File: config.mk
export PLATFORM = asap7
export DESIGN_NAME = uart_tx_bank_flat
export DESIGN_NICKNAME = d
export VERILOG_FILES = /design/src/rtl/uart_tx_bank_if.sv /design/src/rtl/uart_tx_bank.sv /design/src/flat_wrapper.sv
export SDC_FILE = /design/constraint.sdc
export NUM_CORES = 1
export LEC_CHECK = 0
export ABC_CLOCK_PERIOD_IN_PS = 660
export BUFFER_PORTS_ARGS = -buffer_cell BUFx2_ASAP7_75t_R
export CAP_MARGIN = 25
export CORE_UTILIZATION = 60
export CORNER = BC
export DETAILED_ROUTE_END_ITERATION = 10
export MAX_ROUTING_LAYER = M5
export PLACE_DENSITY = 0.81
export SLEW_MARGIN = 0
export SYNTH_ARGS = -nofsm -noshare
export SYNTH_HDL_FRONTEND = slang
export SYNTH_SLANG_ARGS = --single-unit
File: constraint.sdc
# times in ps, capacitances in fF
create_clock -name m_clock -period 660 [get_ports m_clock]
set_clock_uncertainty 15 [all_clocks]
set_input_delay 0 -clock m_clock [delete_from_list [all_inputs] [get_ports m_clock]]
set_output_delay 0 -clock m_clock [all_outputs]
set_load 1 [all_outputs]
File: src/rtl/uart_tx_bank_if.sv
// uart_tx_bank_if: shared configuration, per-channel handshake and serial lines of the UART transmitter bank
// Signals: div_i (bit period - 1), len_i (data bits, 0/over-range = DATA_W), stop2_i, parity_en_i, odd_i,
//          tx_data_i (channel k at [k*DATA_W +: DATA_W]), tx_valid_i/tx_ready_o (per-channel handshake),
//          txd_o (serial lines, idle 1), tx_done_o (pulse in the last stop-bit cycle).
// Modports: master drives requests and configuration, slave is the transmitter bank.
interface uart_tx_bank_if #(
    parameter int CHANNELS = 2,
    parameter int DATA_W   = 8,
    parameter int DIV_W    = 16
);
    logic [DIV_W-1:0]           div_i;
    logic [4:0]                 len_i;
    logic                       stop2_i;
    logic                       parity_en_i;
    logic                       odd_i;
    logic [CHANNELS*DATA_W-1:0] tx_data_i;
    logic [CHANNELS-1:0]        tx_valid_i;
    logic [CHANNELS-1:0]        tx_ready_o;
    logic [CHANNELS-1:0]        txd_o;
    logic [CHANNELS-1:0]        tx_done_o;
    modport master (
        output div_i, len_i, stop2_i, parity_en_i, odd_i, tx_data_i, tx_valid_i,
        input  tx_ready_o, txd_o, tx_done_o
    );
    modport slave (
        input  div_i, len_i, stop2_i, parity_en_i, odd_i, tx_data_i, tx_valid_i,
        output tx_ready_o, txd_o, tx_done_o
    );
endinterface

File: src/rtl/uart_tx_bank.sv
// uart_tx_bank: bank of independent LSB-first UART transmitters with per-channel bit-rate counters
// Ports: m_clock (system clock), p_reset (async active-high reset), bus (uart_tx_bank_if.slave).
// Each channel latches data and configuration on accept, then sends start, 1..DATA_W data bits,
// an optional parity bit and one or two stop bits, each lasting div+1 cycles.
// Build option: define UART_TX_PARITY_EN to build the parity state; otherwise parity_en_i/odd_i are ignored.
module uart_tx_bank #(
    parameter int CHANNELS = 2,
    parameter int DATA_W   = 8,
    parameter int DIV_W    = 16
) (
    input logic             m_clock,
    input logic             p_reset,
    uart_tx_bank_if.slave   bus
);
    localparam logic [2:0] S_IDLE  = 3'd0;
    localparam logic [2:0] S_START = 3'd1;
    localparam logic [2:0] S_DATA  = 3'd2;
    localparam logic [2:0] S_STOP  = 3'd3;
`ifdef UART_TX_PARITY_EN
    localparam logic [2:0] S_PAR   = 3'd4;
`else
    logic w_unused_par;
    assign w_unused_par = bus.parity_en_i ^ bus.odd_i;
`endif

    logic [4:0] w_len;
    assign w_len = (bus.len_i == 5'd0 || bus.len_i > 5'(DATA_W)) ? 5'(DATA_W) : bus.len_i;

    for (genvar k = 0; k < CHANNELS; k++) begin : g_ch
        logic [2:0]        r_state, w_next;
        logic [DIV_W-1:0]  r_div, r_cnt;
        logic [4:0]        r_len, r_bit;
        logic [DATA_W-1:0] r_sh;
        logic              r_stop2;
        logic              w_tick, w_last_data, w_last_stop, w_txd, w_ready, w_done;
`ifdef UART_TX_PARITY_EN
        logic              r_par_en, r_odd, r_par;
`endif

        assign w_tick      = r_cnt == r_div;
        assign w_last_data = r_bit == r_len - 5'd1;
        assign w_last_stop = r_bit == {4'd0, r_stop2};

        always_ff @(posedge m_clock or posedge p_reset) begin
            if (p_reset) r_state <= S_IDLE;
            else         r_state <= w_next;
        end

        always_comb begin
            w_next = r_state;
            case (r_state)
                S_IDLE:  if (bus.tx_valid_i[k]) w_next = S_START;
                S_START: if (w_tick) w_next = S_DATA;
`ifdef UART_TX_PARITY_EN
                S_DATA:  if (w_tick && w_last_data) w_next = r_par_en ? S_PAR : S_STOP;
                S_PAR:   if (w_tick) w_next = S_STOP;
`else
                S_DATA:  if (w_tick && w_last_data) w_next = S_STOP;
`endif
                S_STOP:  if (w_tick && w_last_stop) w_next = S_IDLE;
                default: w_next = S_IDLE;
            endcase
        end

        always_comb begin
`ifdef UART_TX_PARITY_EN
            w_txd = r_state == S_START ? 1'b0 : r_state == S_DATA ? r_sh[0] :
                    r_state == S_PAR ? r_par ^ r_odd : 1'b1;
`else
            w_txd = r_state == S_START ? 1'b0 : r_state == S_DATA ? r_sh[0] : 1'b1;
`endif
            w_ready = r_state == S_IDLE;
            w_done  = r_state == S_STOP && w_tick && w_last_stop;
        end

        // bit counter restarts whenever the state changes, so it indexes data bits in DATA and stop bits in STOP
        always_ff @(posedge m_clock or posedge p_reset) begin
            if (p_reset) begin
                r_div   <= '0;
                r_cnt   <= '0;
                r_len   <= '0;
                r_bit   <= '0;
                r_sh    <= '0;
                r_stop2 <= 1'b0;
`ifdef UART_TX_PARITY_EN
                r_par_en <= 1'b0;
                r_odd    <= 1'b0;
                r_par    <= 1'b0;
`endif
            end else if (r_state == S_IDLE) begin
                if (bus.tx_valid_i[k]) begin
                    r_sh    <= bus.tx_data_i[k*DATA_W +: DATA_W];
                    r_div   <= bus.div_i;
                    r_len   <= w_len;
                    r_stop2 <= bus.stop2_i;
`ifdef UART_TX_PARITY_EN
                    r_par_en <= bus.parity_en_i;
                    r_odd    <= bus.odd_i;
`endif
                end
                r_cnt <= '0;
                r_bit <= '0;
`ifdef UART_TX_PARITY_EN
                r_par <= 1'b0;
`endif
            end else begin
                r_cnt <= w_tick ? '0 : r_cnt + 1'b1;
                if (w_tick) begin
                    r_bit <= w_next == r_state ? r_bit + 5'd1 : 5'd0;
                    if (r_state == S_DATA) begin
                        r_sh <= r_sh >> 1;
`ifdef UART_TX_PARITY_EN
                        r_par <= r_par ^ r_sh[0];
`endif
                    end
                end
            end
        end

        assign bus.txd_o[k]      = w_txd;
        assign bus.tx_ready_o[k] = w_ready;
        assign bus.tx_done_o[k]  = w_done;
    end
endmodule

File: src/flat_wrapper.sv
// flat-port wrapper written by rule: the top's interface ports become plain ports
module uart_tx_bank_flat 
#(
    parameter int CHANNELS = 2,
    parameter int DATA_W   = 8,
    parameter int DIV_W    = 16
)
  (m_clock, p_reset, bus_div_i, bus_len_i, bus_stop2_i, bus_parity_en_i, bus_odd_i, bus_tx_data_i, bus_tx_valid_i, bus_tx_ready_o, bus_txd_o, bus_tx_done_o);
  uart_tx_bank_if #(.CHANNELS(CHANNELS), .DATA_W(DATA_W), .DIV_W(DIV_W)) bus_i ();
  input logic m_clock;
  input logic p_reset;
  input wire logic [$bits(bus_i.div_i)-1:0] bus_div_i;
  input wire logic [$bits(bus_i.len_i)-1:0] bus_len_i;
  input wire logic [$bits(bus_i.stop2_i)-1:0] bus_stop2_i;
  input wire logic [$bits(bus_i.parity_en_i)-1:0] bus_parity_en_i;
  input wire logic [$bits(bus_i.odd_i)-1:0] bus_odd_i;
  input wire logic [$bits(bus_i.tx_data_i)-1:0] bus_tx_data_i;
  input wire logic [$bits(bus_i.tx_valid_i)-1:0] bus_tx_valid_i;
  output wire logic [$bits(bus_i.tx_ready_o)-1:0] bus_tx_ready_o;
  output wire logic [$bits(bus_i.txd_o)-1:0] bus_txd_o;
  output wire logic [$bits(bus_i.tx_done_o)-1:0] bus_tx_done_o;
  assign bus_i.div_i = bus_div_i;
  assign bus_i.len_i = bus_len_i;
  assign bus_i.stop2_i = bus_stop2_i;
  assign bus_i.parity_en_i = bus_parity_en_i;
  assign bus_i.odd_i = bus_odd_i;
  assign bus_i.tx_data_i = bus_tx_data_i;
  assign bus_i.tx_valid_i = bus_tx_valid_i;
  assign bus_tx_ready_o = bus_i.tx_ready_o;
  assign bus_txd_o = bus_i.txd_o;
  assign bus_tx_done_o = bus_i.tx_done_o;
  uart_tx_bank #(.CHANNELS(CHANNELS), .DATA_W(DATA_W), .DIV_W(DIV_W)) u_core (.m_clock(m_clock), .p_reset(p_reset), .bus(bus_i));
endmodule
File: asap7_excerpts/config.mk
# From asap7/config.mk (excerpt)
# The design's config.mk overrides what is set with ?=.
export DONT_USE_CELLS          = *x1p*_ASAP7* *xp*_ASAP7*
export DONT_USE_CELLS          += SDF* ICG*
export MIN_ROUTING_LAYER       ?= M2
export MIN_CLK_ROUTING_LAYER   ?= M4
export MAX_ROUTING_LAYER       ?= M7
File: asap7_excerpts/tech.lef
# From asap7/lef/asap7_tech_1x_201209.lef (excerpt)
LAYER M1
  TYPE ROUTING ;
  DIRECTION VERTICAL ;
  PITCH 0.036 ;
  WIDTH 0.018 ;
END M1
LAYER M2
  TYPE ROUTING ;
  DIRECTION HORIZONTAL ;
  WIDTH 0.018 ;
  PITCH 0.045 0.036 ;
END M2
LAYER M3
  TYPE ROUTING ;
  DIRECTION VERTICAL ;
  PITCH 0.036 ;
  WIDTH 0.018 ;
END M3
LAYER M4
  TYPE ROUTING ;
  DIRECTION HORIZONTAL ;
  PITCH 0.048 ;
  WIDTH 0.024 ;
END M4
LAYER M5
  TYPE ROUTING ;
  DIRECTION VERTICAL ;
  PITCH 0.048 ;
  WIDTH 0.024 ;
END M5
LAYER M6
  TYPE ROUTING ;
  DIRECTION HORIZONTAL ;
  PITCH 0.064 ;
  WIDTH 0.032 ;
END M6
LAYER M7
  TYPE ROUTING ;
  DIRECTION VERTICAL ;
  PITCH 0.064 ;
  WIDTH 0.032 ;
  TYPE ROUTING ;
  DIRECTION VERTICAL ;
END M7
# From asap7/lef/asap7sc7p5t_28_R_1x_220121a.lef (excerpt)
SITE asap7sc7p5t
  CLASS CORE ;
  SIZE 0.054 BY 0.270 ;
END asap7sc7p5t
File: asap7_excerpts/setRC.tcl
# From asap7/setRC.tcl (excerpt)
# kohm/um and fF/um, for estimates until the routed wires are extracted.
set_layer_rc -layer M2 -resistance 4.62311E-02 -capacitance 1.84542E-01
set_layer_rc -layer M3 -resistance 3.63251E-02 -capacitance 1.53955E-01
set_layer_rc -layer M4 -resistance 2.03083E-02 -capacitance 1.89434E-01
set_layer_rc -layer M5 -resistance 1.93005E-02 -capacitance 1.71593E-01
set_layer_rc -layer M6 -resistance 1.18619E-02 -capacitance 1.76146E-01
set_layer_rc -layer M7 -resistance 1.25311E-02 -capacitance 1.47030E-01
set_wire_rc -signal -resistance 3.23151E-02 -capacitance 1.73323E-01
set_wire_rc -clock -resistance 5.13971E-02 -capacitance 1.44549E-01
File: asap7_excerpts/cells.lib
/* Parts of the Liberty data used for synthesis and timing (excerpt, values as in the source).
   Cells: for some kinds of gate, the type with the most instances after synthesis of the first run.
   It also covers part of the worst setup path after synthesis of the first run. Delay tables are
   given for some arcs of that path, cut to the rows and columns near its slews and loads. Units and
   nominal conditions, the same in each file, are given once. Everything else is left out. */
/* asap7/lib/NLDM/asap7sc7p5t_OA_RVT_FF_nldm_211120.lib.gz */
library (asap7sc7p5t_OA_RVT_FF_nldm_211120) {
  delay_model : table_lookup;
  capacitive_load_unit (1,ff);
  leakage_power_unit : "1pW";
  time_unit : "1ps";
  voltage_unit : "1V";
  nom_temperature : 0;
  nom_voltage : 0.77;
  operating_conditions (PVT_0P77V_0C) {
    process : 1;
    temperature : 0;
    voltage : 0.77;
  }
  cell (OA21x2_ASAP7_75t_R) {
    area : 0.10206;
    leakage_power () {
      value : 118.393;
    }
    pin (Y) {
      direction : output;
      function : "(A1 * B) + (A2 * B)";
      max_capacitance : 92.16;
    }
    pin (A1) {
      direction : input;
      capacitance : 0.618357;
    }
    pin (A2) {
      direction : input;
      capacitance : 0.64849;
    }
    pin (B) {
      direction : input;
      capacitance : 0.636321;
    }
  }
}
/* asap7/lib/NLDM/asap7sc7p5t_SIMPLE_RVT_FF_nldm_211120.lib.gz */
library (asap7sc7p5t_SIMPLE_RVT_FF_nldm_250407) {
  lu_table_template (delay_template_7x7) {
    variable_1 : input_net_transition;
    variable_2 : total_output_net_capacitance;
  }
  cell (AND2x4_ASAP7_75t_R) {
    area : 0.1458;
    pin (Y) {
      direction : output;
      function : "(A * B)";
      max_capacitance : 184.32;
      timing () {
        related_pin : "B";
        timing_sense : positive_unate;
        timing_type : combinational;
        cell_rise (delay_template_7x7) {
          index_1 ("5, 10, 20");
          index_2 ("2.88, 5.76");
          values ( \
            "14.0492, 16.5452", \
            "15.5063, 17.9984", \
            "18.0845, 20.5913" \
          );
        }
      }
    }
    pin (A) {
      direction : input;
      capacitance : 1.12829;
    }
    pin (B) {
      direction : input;
      capacitance : 1.0873;
    }
  }
  cell (NAND2x1_ASAP7_75t_R) {
    area : 0.08748;
    cell_leakage_power : 73.0228;
    leakage_power () {
      value : 73.0228;
    }
    pin (Y) {
      direction : output;
      function : "(!A) + (!B)";
      max_capacitance : 46.08;
    }
    pin (A) {
      direction : input;
      capacitance : 1.07898;
    }
    pin (B) {
      direction : input;
      capacitance : 1.08055;
    }
  }
  cell (OR3x1_ASAP7_75t_R) {
    area : 0.08748;
    pin (Y) {
      direction : output;
      function : "(A) + (B) + (C)";
      max_capacitance : 46.08;
      timing () {
        related_pin : "C";
        timing_sense : positive_unate;
        timing_type : combinational;
        cell_fall (delay_template_7x7) {
          index_1 ("10, 20, 40");
          index_2 ("0.72, 1.44, 2.88, 5.76");
          values ( \
            "20.6325, 23.1986, 27.4568, 34.8433", \
            "22.3352, 24.8895, 29.1497, 36.5426", \
            "24.8863, 27.5249, 31.9081, 39.4055" \
          );
        }
      }
    }
    pin (A) {
      direction : input;
      capacitance : 0.653695;
    }
    pin (B) {
      direction : input;
      capacitance : 0.613187;
    }
    pin (C) {
      direction : input;
      capacitance : 0.646268;
    }
  }
  cell (OR5x1_ASAP7_75t_R) {
    area : 0.11664;
    pin (Y) {
      direction : output;
      function : "(A) + (B) + (C) + (D) + (E)";
      max_capacitance : 46.08;
      timing () {
        related_pin : "A";
        timing_sense : positive_unate;
        timing_type : combinational;
        cell_fall (delay_template_7x7) {
          index_1 ("10, 20, 40, 80");
          index_2 ("2.88, 5.76");
          values ( \
            "34.1527, 42.6577", \
            "36.6507, 45.1517", \
            "41.723, 50.2192", \
            "49.1674, 57.8134" \
          );
        }
      }
      timing () {
        related_pin : "E";
        timing_sense : positive_unate;
        timing_type : combinational;
        cell_fall (delay_template_7x7) {
          index_1 ("20, 40, 80");
          index_2 ("2.88, 5.76, 11.52");
          values ( \
            "42.1233, 50.6051, 65.3382", \
            "44.5211, 53.0345, 67.7755", \
            "47.7857, 56.4203, 71.3412" \
          );
        }
      }
    }
    pin (A) {
      direction : input;
      capacitance : 0.56734;
    }
    pin (B) {
      direction : input;
      capacitance : 0.522478;
    }
    pin (C) {
      direction : input;
      capacitance : 0.520474;
    }
    pin (D) {
      direction : input;
      capacitance : 0.52088;
    }
    pin (E) {
      direction : input;
      capacitance : 0.561649;
    }
  }
  cell (XOR2x2_ASAP7_75t_R) {
    area : 0.16038;
    pin (Y) {
      direction : output;
      function : "(A * !B) + (!A * B)";
      max_capacitance : 92.16;
      timing () {
        related_pin : "B";
        timing_sense : non_unate;
        timing_type : combinational;
        cell_rise (delay_template_7x7) {
          index_1 ("10, 20, 40");
          index_2 ("1.44, 2.88, 5.76");
          values ( \
            "25.3921, 28.0178, 32.4869", \
            "28.3523, 30.9757, 35.4471", \
            "32.7811, 35.3928, 39.8584" \
          );
        }
      }
    }
    pin (A) {
      direction : input;
      capacitance : 0.995826;
    }
    pin (B) {
      direction : input;
      capacitance : 1.08174;
    }
  }
}
/* asap7/lib/NLDM/asap7sc7p5t_SEQ_RVT_FF_nldm_220123.lib */
library (asap7sc7p5t_SEQ_RVT_FF_nldm_220123) {
  lu_table_template (delay_template_7x7) {
    variable_1 : input_net_transition;
    variable_2 : total_output_net_capacitance;
  }
  cell (DFFASRHQNx1_ASAP7_75t_R) {
    area : 0.37908;
    leakage_power () {
      value : 190.671;
    }
    pin (QN) {
      direction : output;
      function : "IQN";
      max_capacitance : 46.08;
      timing () {
        related_pin : "CLK";
        timing_sense : non_unate;
        timing_type : rising_edge;
        cell_fall (delay_template_7x7) {
          index_1 ("5, 10");
          index_2 ("2.88, 5.76");
          values ( \
            "46.7566, 56.3899", \
            "48.2945, 57.9249" \
          );
        }
      }
    }
    pin (CLK) {
      direction : input;
      capacitance : 0.503152;
    }
    pin (D) {
      direction : input;
      capacitance : 0.623429;
    }
    pin (RESETN) {
      direction : input;
      capacitance : 0.802909;
    }
    pin (SETN) {
      direction : input;
      capacitance : 1.16446;
    }
    ff (IQN,IQNN) {
      clear : "!SETN";
      clocked_on : "CLK";
      next_state : "!D";
      preset : "!RESETN";
    }
  }
}
* Cells and area after synthesis of the first run, for the excerpt's cell types
Cells by type:
- DFFASRHQNx1 | number 104, area of all instances 39.424 um2
- NAND2x1 | number 78, area of all instances 6.823 um2
- OA21x2 | number 59, area of all instances 6.022 um2
- XOR2x2 | number 34, area of all instances 5.453 um2
- OR3x1 | number 17, area of all instances 1.487 um2
- OR5x1 | number 8, area of all instances 0.933 um2
- AND2x4 | number 1, area of all instances 0.146 um2
- types not in the excerpt (24) | number 237, area of all instances 22.526 um2
- all cells | number 538, area of all instances 82.814 um2

* Cell delays on the worst setup path before layout of the first run
No wires, ideal clock.
Launch: path kind register -> register, launch clock arrival 0.0 ps
Arcs:
- DFFASRHQNx1 | pins CLK -> QN, edges rise -> fall, slew at the input 0.0 ps, load 5.08 fF, cell delay 52.6 ps, arrival at the output 52.6 ps
- OR5x1 | pins A -> Y, edges fall -> fall, slew at the input 37.2 ps, load 3.96 fF, cell delay 44.2 ps, arrival at the output 96.8 ps
- OR5x1 | pins E -> Y, edges fall -> fall, slew at the input 28.0 ps, load 3.46 fF, cell delay 44.8 ps, arrival at the output 141.6 ps
- OR5x1 | pins E -> Y, edges fall -> fall, slew at the input 25.6 ps, load 3.40 fF, cell delay 44.3 ps, arrival at the output 185.9 ps
- OR3x1 | pins C -> Y, edges fall -> fall, slew at the input 25.3 ps, load 1.71 fF, cell delay 26.4 ps, arrival at the output 212.3 ps
- XOR2x2 | pins B -> Y, edges fall -> rise, slew at the input 13.9 ps, load 1.09 fF, cell delay 25.9 ps, arrival at the output 238.2 ps
- AND2x4 | pins B -> Y, edges rise -> rise, slew at the input 8.1 ps, load 0.62 fF, cell delay 13.0 ps, arrival at the output 251.2 ps
At the end point: arrival 251.2 ps, data required time 630.4 ps, path slack 379.3 ps

==> results of run 1 <==
worst paths after layout:
kind                                                          start                                   end  slack [ps]  cells past startpoint
worst max register to register  u_core.g_ch[1].r_state[1]$_DFF_PP0_   u_core.g_ch[1].r_div[3]$_DFFE_PP0P_         303                      6
max in group asynchronous                                   p_reset  u_core.g_ch[1].r_div[13]$_DFFE_PP0P_         562                      9
worst min register to register   u_core.g_ch[0].r_sh[0]$_DFFE_PP0P_    u_core.g_ch[0].r_sh[0]$_DFFE_PP0P_          35                      2
worst min-delay path                              bus_tx_data_i[11]    u_core.g_ch[1].r_sh[3]$_DFFE_PP0P_           2                      8
min in group asynchronous                                   p_reset   u_core.g_ch[0].r_bit[2]$_DFFE_PP0P_          13                      8
worst max-delay path            u_core.g_ch[1].r_state[1]$_DFF_PP0_   u_core.g_ch[1].r_div[3]$_DFFE_PP0P_         303                      6
placed cells by master, fill, tap and decap left out, types with 2 or more instances in the layout:
cell           n
AO32x1         7
OA21x2        59
OR2x2          9
AO22x1         3
XNOR2x2       18
OR5x1          8
OR4x1          7
TIEHIx1      104
OAI21x1       11
BUFx4          9
OR3x1         17
AND3x1        45
AND2x2        17
NAND3x1        2
NAND2x1       78
AND4x1         8
INVx1         27
NOR2x1        14
AO21x1        16
AOI21x1       10
AO221x1        4
AND5x1         3
BUFx2        248
XOR2x2        34
BUFx3          3
BUFx12         2
DFFASRHQNx1  104
through the flow:
step	power [uW]	instances	worst slack, ps	area [sq um]
2_1_floorplan	308	641	379	87.3
3_3_place_gp	320	749	324	91.5
3_5_place_dp	322	750	324	91.8
4_1_cts	479	922	309	105
5_1_grt	500	966	292	108
6_report	487	966	303	108
logic make-up (layout without fill, tap and decap cells):
kind of cell           after synthesis  count (layout)  share of synthesized area [%]
XOR/XNOR                            52              52                           10.1
AND/OR/NAND/NOR                    210             210                           23.2
AO/OA/AOI/OAI                      115             115                           15.2
other                                1             104                         0.0528
buffers and inverters               56             295                           3.94
flip-flops                         104             104                           47.6
metal layers:
layer	routed length [microns]	part of all wire [%]
M5	51	2.9
M3	955	55
M6	0	0
M2	583	33
M4	157	9.0
M7	0	0
state kept, by name (all words and copies together), names as in the netlist:
signal               flops
u_core.g_ch.r_cnt       32
u_core.g_ch.r_stop2      2
u_core.g_ch.r_sh        16
u_core.g_ch.r_bit       10
u_core.g_ch.r_len        8
u_core.g_ch.r_state      4
u_core.g_ch.r_div       32
area by class of cell:
class | instances | share of cell area (%)
inverters | 28 | 1.14
clock buffers | 12 | 1.34
tie cells | 104 | 4.19
well taps | 86 | 2.31
flip-flops and latches | 104 | 36.3
repair buffers | 251 | 17.1
multi-input cells | 377 | 37.0
clock inverters | 4 | 0.565
power by group:
group	internal [uW]	switching, uW
Sequential	204	23.0
Clock	60.2	84.2
Combinational	74.9	41.5
Total	339	149
timing repair:
action	4_1_cts	5_1_grt
hold endpoints to repair	103	17
endpoints found under the setup margin	0	0
hold buffers	156	44
tightest hold or removal path: cells and delay by family:
family | cells | cell delay (ps)
and+or+nand+nor | 1 | 6
AOI/OAI and AO/OA | 2 | 16
buffers and inverters | 5 | 59
==> impl_metrics.toml, run 1 <==
[sta]
slew_headroom_pct = 59.1
whs_ps = 1.96
finalCritPeriodShare_pct = 54.0
period_minus_slack_ps = 357
finalMaxSlewViolations = 0
worstMarginPinSlew_ps = 131
final.setup.tns_ps = 0
grt_setup_unrepaired = "no"
finalSetupViolations = 0
finalHoldViolCount = 0
max_freq_ghz = 2.80

[layout]
num_antenna_cells = 0
finalCoreUtilization_pct = 79.7
seq_area_sq_um = 39.4
nNetsFinal = 919
multiInputGateArea_sq_um = 40.1
area_delta_synth_final_pct = 31.0
n_fill_cell = 575
drive_above_1_share_pct = 46.5

[status]
status = "finished, final reports clean"

[worst_setup_path]
critPathLaunchType = "flop"
cp-end-kind = "flop"
worstPathMaxFanout = 30
path_buf_inv = 3
max_stage_delay_ps = 68
critical-path-top-delay-family = "simple AND/OR/NAND/NOR gates"
arrival_ps = 380
slowest_stage = "NAND2x1"
cp_cell_sequence = "NAND2x1 > INVx1 > NAND2x1 > BUFx3 > OA21x2 > BUFx2"
crit_path_frequent_cell = "NAND2x1"
required_ps = 684
crit_type = "reg -> reg"

[power_and_ir_drop]
power_density_nw_per_um2 = 4490
irDropWorstVdd_uv = 1690
leakage_uw = 0.0600

[clock_tree]
cts_tree = "built"
postCtsSetupRepairBufs = 0
clock-sinks = 104
cts_buffers = 9
cts_root_buf = "BUFx4"
clock_latency_ps = 51
ctsLongestPathBuffers = 2
clk_pin_slew_ps = 22
cts_resized = 0
htreeDepth = 3

[synthesis]
yosysTopAreaCell = "DFFASRHQNx1"
syn_inst = 538
synth-main-ff-cell = "DFFASRHQNx1"
yosysMostFrequentCell = "DFFASRHQNx1"
yosys-top-cells-count = "104 x DFFASRHQNx1, 78 x NAND2x1, 59 x OA21x2, 45 x AND3x1, 34 x XOR2x2"
ys_top_cells_by_area = "DFFASRHQNx1 48%, NAND2x1 8.2%, OA21x2 7.3%"
ys_seq_elements = 104
post-synth-top-area-fraction_pct = 47.6
synth.avg_cell_area_sq_um = 0.154
ys.warnings.count = 1
ys_seq_area_share_pct = 47.6
yosysUniqueCellTypes = 31
syn-cell-area_sq_um = 82.8
synth-async-reset-ratio_pct = 100

[global_routing]
grt_pass1_wl_mm = 2.74
overflow = 0
grt-busiest-layer = "M3"
grt_pass1_vias = 5734
use_m4_pct = 2.12
m3_usage_pct = 24.3
grt_usage_pct = 14.4
grt_max_degree = 61
use_m2_pct = 24.0

[die]
die_height_microns = 13.7
num_io_pins = 50
core_sq_um = 136
initial_utilization_pct = 60.9
placementRows = 43
die_w_microns = 13.7
die-area_sq_um = 189

[drt]
ant_nets = 0
first_iter_violations = 124
drtPass1Iterations = 6
viasPerCell = 6.62
drcViolationCount = 0
vias = 6392
wirelength_mm = 1.75
wl_per_cell_microns = 1.81

[placed_design]
globalplace.congestion = 0.563
dp.final_hpwl_mm = 1.04
io_buffers = 47

[job]
maxCapViolCount = 0

[min_path]
holdCritPathClass = "in -> reg"
No activity file was read; power rests on OpenSTA's default activity.
==> run 2, diff against run 1 <==
--- a/config.mk
+++ b/config.mk
@@ -5,7 +5,7 @@
 export SDC_FILE = /design/constraint.sdc
 export NUM_CORES = 1
 export LEC_CHECK = 0
-export ABC_CLOCK_PERIOD_IN_PS = 660
+export ABC_CLOCK_PERIOD_IN_PS = 350
 export BUFFER_PORTS_ARGS = -buffer_cell BUFx2_ASAP7_75t_R
 export CAP_MARGIN = 25
 export CORE_UTILIZATION = 60
==> constraint.sdc (replaced) <==
# times in ps, capacitances in fF
create_clock -name m_clock -period 350 [get_ports m_clock]
set_clock_uncertainty 15 [all_clocks]
set_input_delay 0 -clock m_clock [delete_from_list [all_inputs] [get_ports m_clock]]
set_output_delay 0 -clock m_clock [all_outputs]
set_load 1 [all_outputs]
==> impl_metrics.toml, run 2 (synthesis results as in run 1) <==
[status]
status = "finished, final reports clean"

[sta]
finalMaxSlewViolations = 0
finalSetupViolations = 0
finalCritPeriodShare_pct = 86.7
finalHoldViolCount = 0
max_freq_ghz = 3.30
period_minus_slack_ps = 303
final.setup.tns_ps = 0
worstMarginPinSlew_ps = 147
grt_setup_unrepaired = "no"
slew_headroom_pct = 53.9

[clock_tree]
ctsLongestPathBuffers = 2
clock-sinks = 104
cts_tree = "built"
cts_root_buf = "BUFx4"
htreeDepth = 3
cts_buffers = 9
clk_pin_slew_ps = 23
clock_latency_ps = 52
cts_resized = 0

[drt]
dr_wl_m3_microns = 987
wl_m4_microns = 169
drtPass1Iterations = 4
drcViolationCount = 0
first_iter_violations = 100
drt-m2-wl_microns = 576
viasPerCell = 6.64
wl_per_cell_microns = 1.84
ant_nets = 0
vias = 6451
wirelength_mm = 1.78

[power_and_ir_drop]
irDropWorstVdd_uv = 3280
p_sw_uw = 282
leakage_uw = 0.0599
p_sw_share_pct = 31.4
clockPowerShare_pct = 27.9
p_int_uw = 618
power_density_nw_per_um2 = 8320
combPwrFrac_pct = 24.7
seqPwrFrac_pct = 47.4

[die]
die_height_microns = 13.7
die_w_microns = 13.7
die-area_sq_um = 189
initial_utilization_pct = 60.9
num_io_pins = 50
placementRows = 43
core_sq_um = 136

[layout]
n_fill_cell = 563
drive_above_1_share_pct = 46.8
layout_commonest_cell = "BUFx2"
num_antenna_cells = 0
nNetsFinal = 925
largest_registers = "u_core.g_ch.r_cnt: 32 flops, u_core.g_ch.r_div: 32 flops, u_core.g_ch.r_sh: 16 flops"
postLayoutCellArea_sq_um = 108
final_cell_mix = "251 x BUFx2, 104 x DFFASRHQNx1, 104 x TIEHIx1, 78 x NAND2x1, 59 x OA21x2"
final_cell_count_no_fill = 972
area_delta_synth_final_pct = 30.8

[global_routing]
overflow = 0
grt_pass1_vias = 5916
grt_pass1_wl_mm = 2.82
grt_max_degree = 52
grt_usage_pct = 14.9

[placed_design]
dp_cells = 752
globalplace.congestion = 0.612
io_buffers = 47
dpl_cell_area_sq_um = 91.8
dp.final_hpwl_mm = 1.05

[job]
maxCapViolCount = 0

[worst_setup_path]
slowest_stage = "DFFASRHQNx1"
required_ps = 375
cp-end-kind = "flop"
worstPathMaxFanout = 9
cp_cell_sequence = "XOR2x2 > OR4x1 > OR2x2 > OR5x1 > NAND2x1 > OA21x2 > BUFx2"
critPathLaunchType = "flop"
critical-path-top-delay-family = "simple AND/OR/NAND/NOR gates"
arrival_ps = 328
crit_type = "reg -> reg"
max_stage_delay_ps = 61
path_buf_inv = 1

[min_path]
holdCritPathClass = "in -> reg"
run 2: changes by cell type in the layout (fill, tap and decap cells not counted), sizes merged:
cell / delta
CKINVDC: -1
BUF: +4
INV: +3
run 2: worst reg2reg max path, stage by stage, from the launching register on:
cell	delay [ps]
DFFASRHQNx1	61
XOR2x2	29
OR4x1	29
OR2x2	18
OR5x1	51
NAND2x1	49
OA21x2	27
BUFx2	13
run 2: routing by layer:
layer | GRT usage, % | part of all wire, % | up-vias
M1 | - | - | 2415
M2 | 24.3 | 32 | 3524
M3 | 25.5 | 55 | 453
M4 | 2.06 | 9.5 | 59
M5 | 3.54 | 2.8 | 0
M6 | - | 0 | 0
M7 | - | 0 | -
run 2: cell type report:
cell class / instances / area [sq um] / share of cell area, %
Multi-Input combinational cell: 377 / 40.1 / 37.0
Sequential cell: 104 / 39.4 / 36.4
Timing Repair Buffer: 257 / 18.8 / 17.4
Tie cell: 104 / 4.55 / 4.20
Tap cell: 86 / 2.51 / 2.32
Inverter: 28 / 1.24 / 1.14
Clock buffer: 10 / 1.15 / 1.06
Clock inverter: 6 / 0.510 / 0.471
run 2: repair_timing:
item / 4_1_cts / 5_1_grt
endpoints found under the hold margin: 108 / 65
hold buffers: 156 / 48
setup buffers: 0 / 0
run 2: path summary, 6_finish.rpt:
path	startpoint	to	slack, ps	depth (start not counted)
worst max-delay path	u_core.g_ch[1].r_cnt[0]$_DFF_PP0_	u_core.g_ch[1].r_sh[7]$_DFFE_PP0P_	47	7
worst min-delay path	bus_len_i[0]	u_core.g_ch[0].r_len[3]$_DFFE_PP0P_	3	7
worst max register to register	u_core.g_ch[1].r_cnt[0]$_DFF_PP0_	u_core.g_ch[1].r_sh[7]$_DFFE_PP0P_	47	7
worst min register to register	u_core.g_ch[0].r_sh[0]$_DFFE_PP0P_	u_core.g_ch[0].r_sh[0]$_DFFE_PP0P_	35	2
max in group asynchronous	p_reset	u_core.g_ch[0].r_div[15]$_DFFE_PP0P_	240	7
min in group asynchronous	p_reset	u_core.g_ch[1].r_bit[3]$_DFFE_PP0P_	7	6
run 2: power groups by stage:
stage / Sequential (uW) / Clock [uW] / Combinational, uW
finish: 427 / 251 / 222
global route: 430 / 263 / 230
CTS: 426 / 250 / 207
detailed placement: 436 / 0 / 171
global placement: 436 / 0 / 168
floorplan: 433 / 0 / 148
run 2: per-stage QoR:
step	worst slack, ps	hold slack [ps]	total power [uW]	utilization [%]
6_report	46.7	2.89	900	79.6
4_1_cts	49.6	-38.1	883	77.0
5_1_grt	38.3	-0.0784	924	79.6
3_3_place_gp	61.7	2.83	604	67.4
3_5_place_dp	59.0	2.85	607	67.4
2_1_floorplan	69.3	-10.1	581	-
==> run 3, diff against run 2 <==
--- a/config.mk
+++ b/config.mk
@@ -12,7 +12,7 @@
 export CORNER = BC
 export DETAILED_ROUTE_END_ITERATION = 10
 export MAX_ROUTING_LAYER = M5
-export PLACE_DENSITY = 0.81
+export PLACE_DENSITY_LB_ADDON = 0.08
 export SLEW_MARGIN = 0
 export SYNTH_ARGS = -nofsm -noshare
 export SYNTH_HDL_FRONTEND = slang
==> impl_metrics.toml, run 3 (synthesis results as in run 1) <==
[placed_design]
dpl_cell_area_sq_um = 91.8
io_buffers = 47
dp.final_hpwl_mm = 1.05
globalplace.congestion = 0.570
dp_worst_setup_slack_ps = 57.4

[sta]
period_minus_slack_ps = 305
finalMaxSlewViolations = 0
grt_setup_unrepaired = "no"
final.setup.tns_ps = 0
max_freq_ghz = 3.28
finalSetupViolations = 0
worstMarginPinSlew_ps = 122
whs_ps = 1.42
finalHoldViolCount = 0
slew_headroom_pct = 61.9
setup_ws_ps = 44.8
finalCritPeriodShare_pct = 87.2

[drt]
viasPerCell = 6.65
drtPass1Iterations = 4
vias = 6456
wl_per_cell_microns = 1.84
ant_nets = 0
wirelength_mm = 1.79
first_iter_violations = 188
drcViolationCount = 0

[status]
status = "finished, final reports clean"

[die]
core_sq_um = 136
die_w_microns = 13.7
num_io_pins = 50
initial_utilization_pct = 60.9
die_height_microns = 13.7
die-area_sq_um = 189
placementRows = 43

[worst_setup_path]
worstPathMaxFanout = 9
cp-end-kind = "flop"
reg2reg_to = "u_core.g_ch[1].r_sh[7]$_DFFE_PP0P_"
reg2reg_slack_ps = 45
r2r-start = "u_core.g_ch[1].r_cnt[0]$_DFF_PP0_"
max_stage_delay_ps = 62
critPathLaunchType = "flop"
cp_cell_sequence = "XOR2x2 > OR4x1 > OR2x2 > OR5x1 > NAND2x1 > OA21x2 > BUFx2"
arrival_ps = 329
crit_type = "reg -> reg"
ff2ff_path_depth = 7
required_ps = 374
slowest_stage = "DFFASRHQNx1"

[min_path]
holdCritPathClass = "in -> reg"
worstHoldEndpoint = "u_core.g_ch[1].r_sh[2]$_DFFE_PP0P_"
hp-start = "bus_tx_data_i[10]"
hold_path_depth = 8

[power_and_ir_drop]
p_int_uw = 604
leakage_uw = 0.0599
power_density_nw_per_um2 = 8200
irDropWorstVdd_uv = 3440
p_sw_share_pct = 31.9
p_sw_uw = 283
seqPwrFrac_pct = 47.9
combPwrFrac_pct = 25.3
clockPowerShare_pct = 26.8

[clock_tree]
hold_buffers = 154
ctsLongestPathBuffers = 2
cts_resized = 0
cts_root_buf = "BUFx4"
cts_buffers = 9
postCtsSetupRepairBufs = 0
clock-sinks = 104
clock_latency_ps = 52
clk_pin_slew_ps = 23
htreeDepth = 3
cts_tree = "built"

[layout]
final_cell_mix = "252 x BUFx2, 104 x DFFASRHQNx1, 104 x TIEHIx1, 78 x NAND2x1, 59 x OA21x2"
n_fill_cell = 611
multiInputGateArea_sq_um = 40.1
area_delta_synth_final_pct = 30.6
postLayoutCellArea_sq_um = 108
finalCoreUtilization_pct = 79.5
drive_above_1_share_pct = 46.8
nNetsFinal = 924
seq_area_sq_um = 39.4
num_antenna_cells = 0
layout_commonest_cell = "BUFx2"
largest_registers = "u_core.g_ch.r_cnt: 32 flops, u_core.g_ch.r_div: 32 flops, u_core.g_ch.r_sh: 16 flops"

[global_routing]
grt_max_degree = 50
m3_usage_pct = 24.5
grt_pass1_wl_mm = 2.80
grt_pass1_vias = 5886
grt-busiest-layer = "M3"
grt_usage_pct = 14.8
use_m2_pct = 24.4
use_m4_pct = 2.56
overflow = 0

[job]
maxCapViolCount = 0
==> run 3: changes by cell type in the layout (fill, tap and decap cells not counted) <==
cell | previous run | this run
BUFx12 | 1 | 0
BUFx3 | 6 | 3
INVx5 | 1 | 2
INVx4 | 3 | 2
BUFx6f | 0 | 2
BUFx2 | 251 | 252
==> run 3: critical path: cells and delay by family (launching register included) <==
family | cells | cell delay [ps]
DFF | 1 | 62
buffers and inverters | 1 | 13
and+or+nand+nor | 4 | 145
xor gates and xnor gates | 1 | 28
AOI/OAI and AO/OA | 1 | 27
==> run 3: power groups by stage <==
stage / Clock [uW] / Combinational (uW) / Sequential (uW)
after global placement: 0 / 169 / 435
after global routing: 252 / 233 / 428
after detailed placement: 0 / 172 / 435
after CTS: 237 / 208 / 425
after floorplan: 0 / 148 / 433
final: 238 / 224 / 425
==> run 3: final cells by class <==
class | count | area share [%]
multi-input combinational | 377 | 37.1
timing repair buffer | 256 | 17.4
sequential | 104 | 36.4
clock inverter | 6 | 0.485
tie | 104 | 4.21
tap | 86 | 2.32
inverter | 28 | 1.15
clock buffer | 10 | 0.917
==> run 3: metrics by stage <==
stage	std cells	power, uW
finish	971	887
global route	971	912
CTS	921	870
detailed placement	751	607
global placement	751	603
floorplan	641	581
==> run 3: layer usage <==
metal | routed length (microns) | share of wire (%)
M4 | 148 | 8.3
M3 | 977 | 55
M6 | 0 | 0
M2 | 587 | 33
M7 | 0 | 0
M5 | 74 | 4.1
==> run 3: how the worst max path moves through the flow <==
stage	startpoint	cells after the start	end	slack, ps
floorplan	u_core.g_ch[0].r_cnt[0]$_DFF_PP0_	6	u_core.g_ch[0].r_cnt[15]$_DFF_PP0_	69
global placement	u_core.g_ch[0].r_cnt[0]$_DFF_PP0_	6	u_core.g_ch[0].r_cnt[15]$_DFF_PP0_	62
detailed placement	u_core.g_ch[0].r_cnt[0]$_DFF_PP0_	6	u_core.g_ch[0].r_cnt[15]$_DFF_PP0_	57
CTS	u_core.g_ch[0].r_cnt[0]$_DFF_PP0_	6	u_core.g_ch[0].r_cnt[15]$_DFF_PP0_	55
global route	u_core.g_ch[1].r_cnt[0]$_DFF_PP0_	7	u_core.g_ch[1].r_sh[7]$_DFFE_PP0P_	39
finish	u_core.g_ch[1].r_cnt[0]$_DFF_PP0_	7	u_core.g_ch[1].r_sh[7]$_DFFE_PP0P_	45
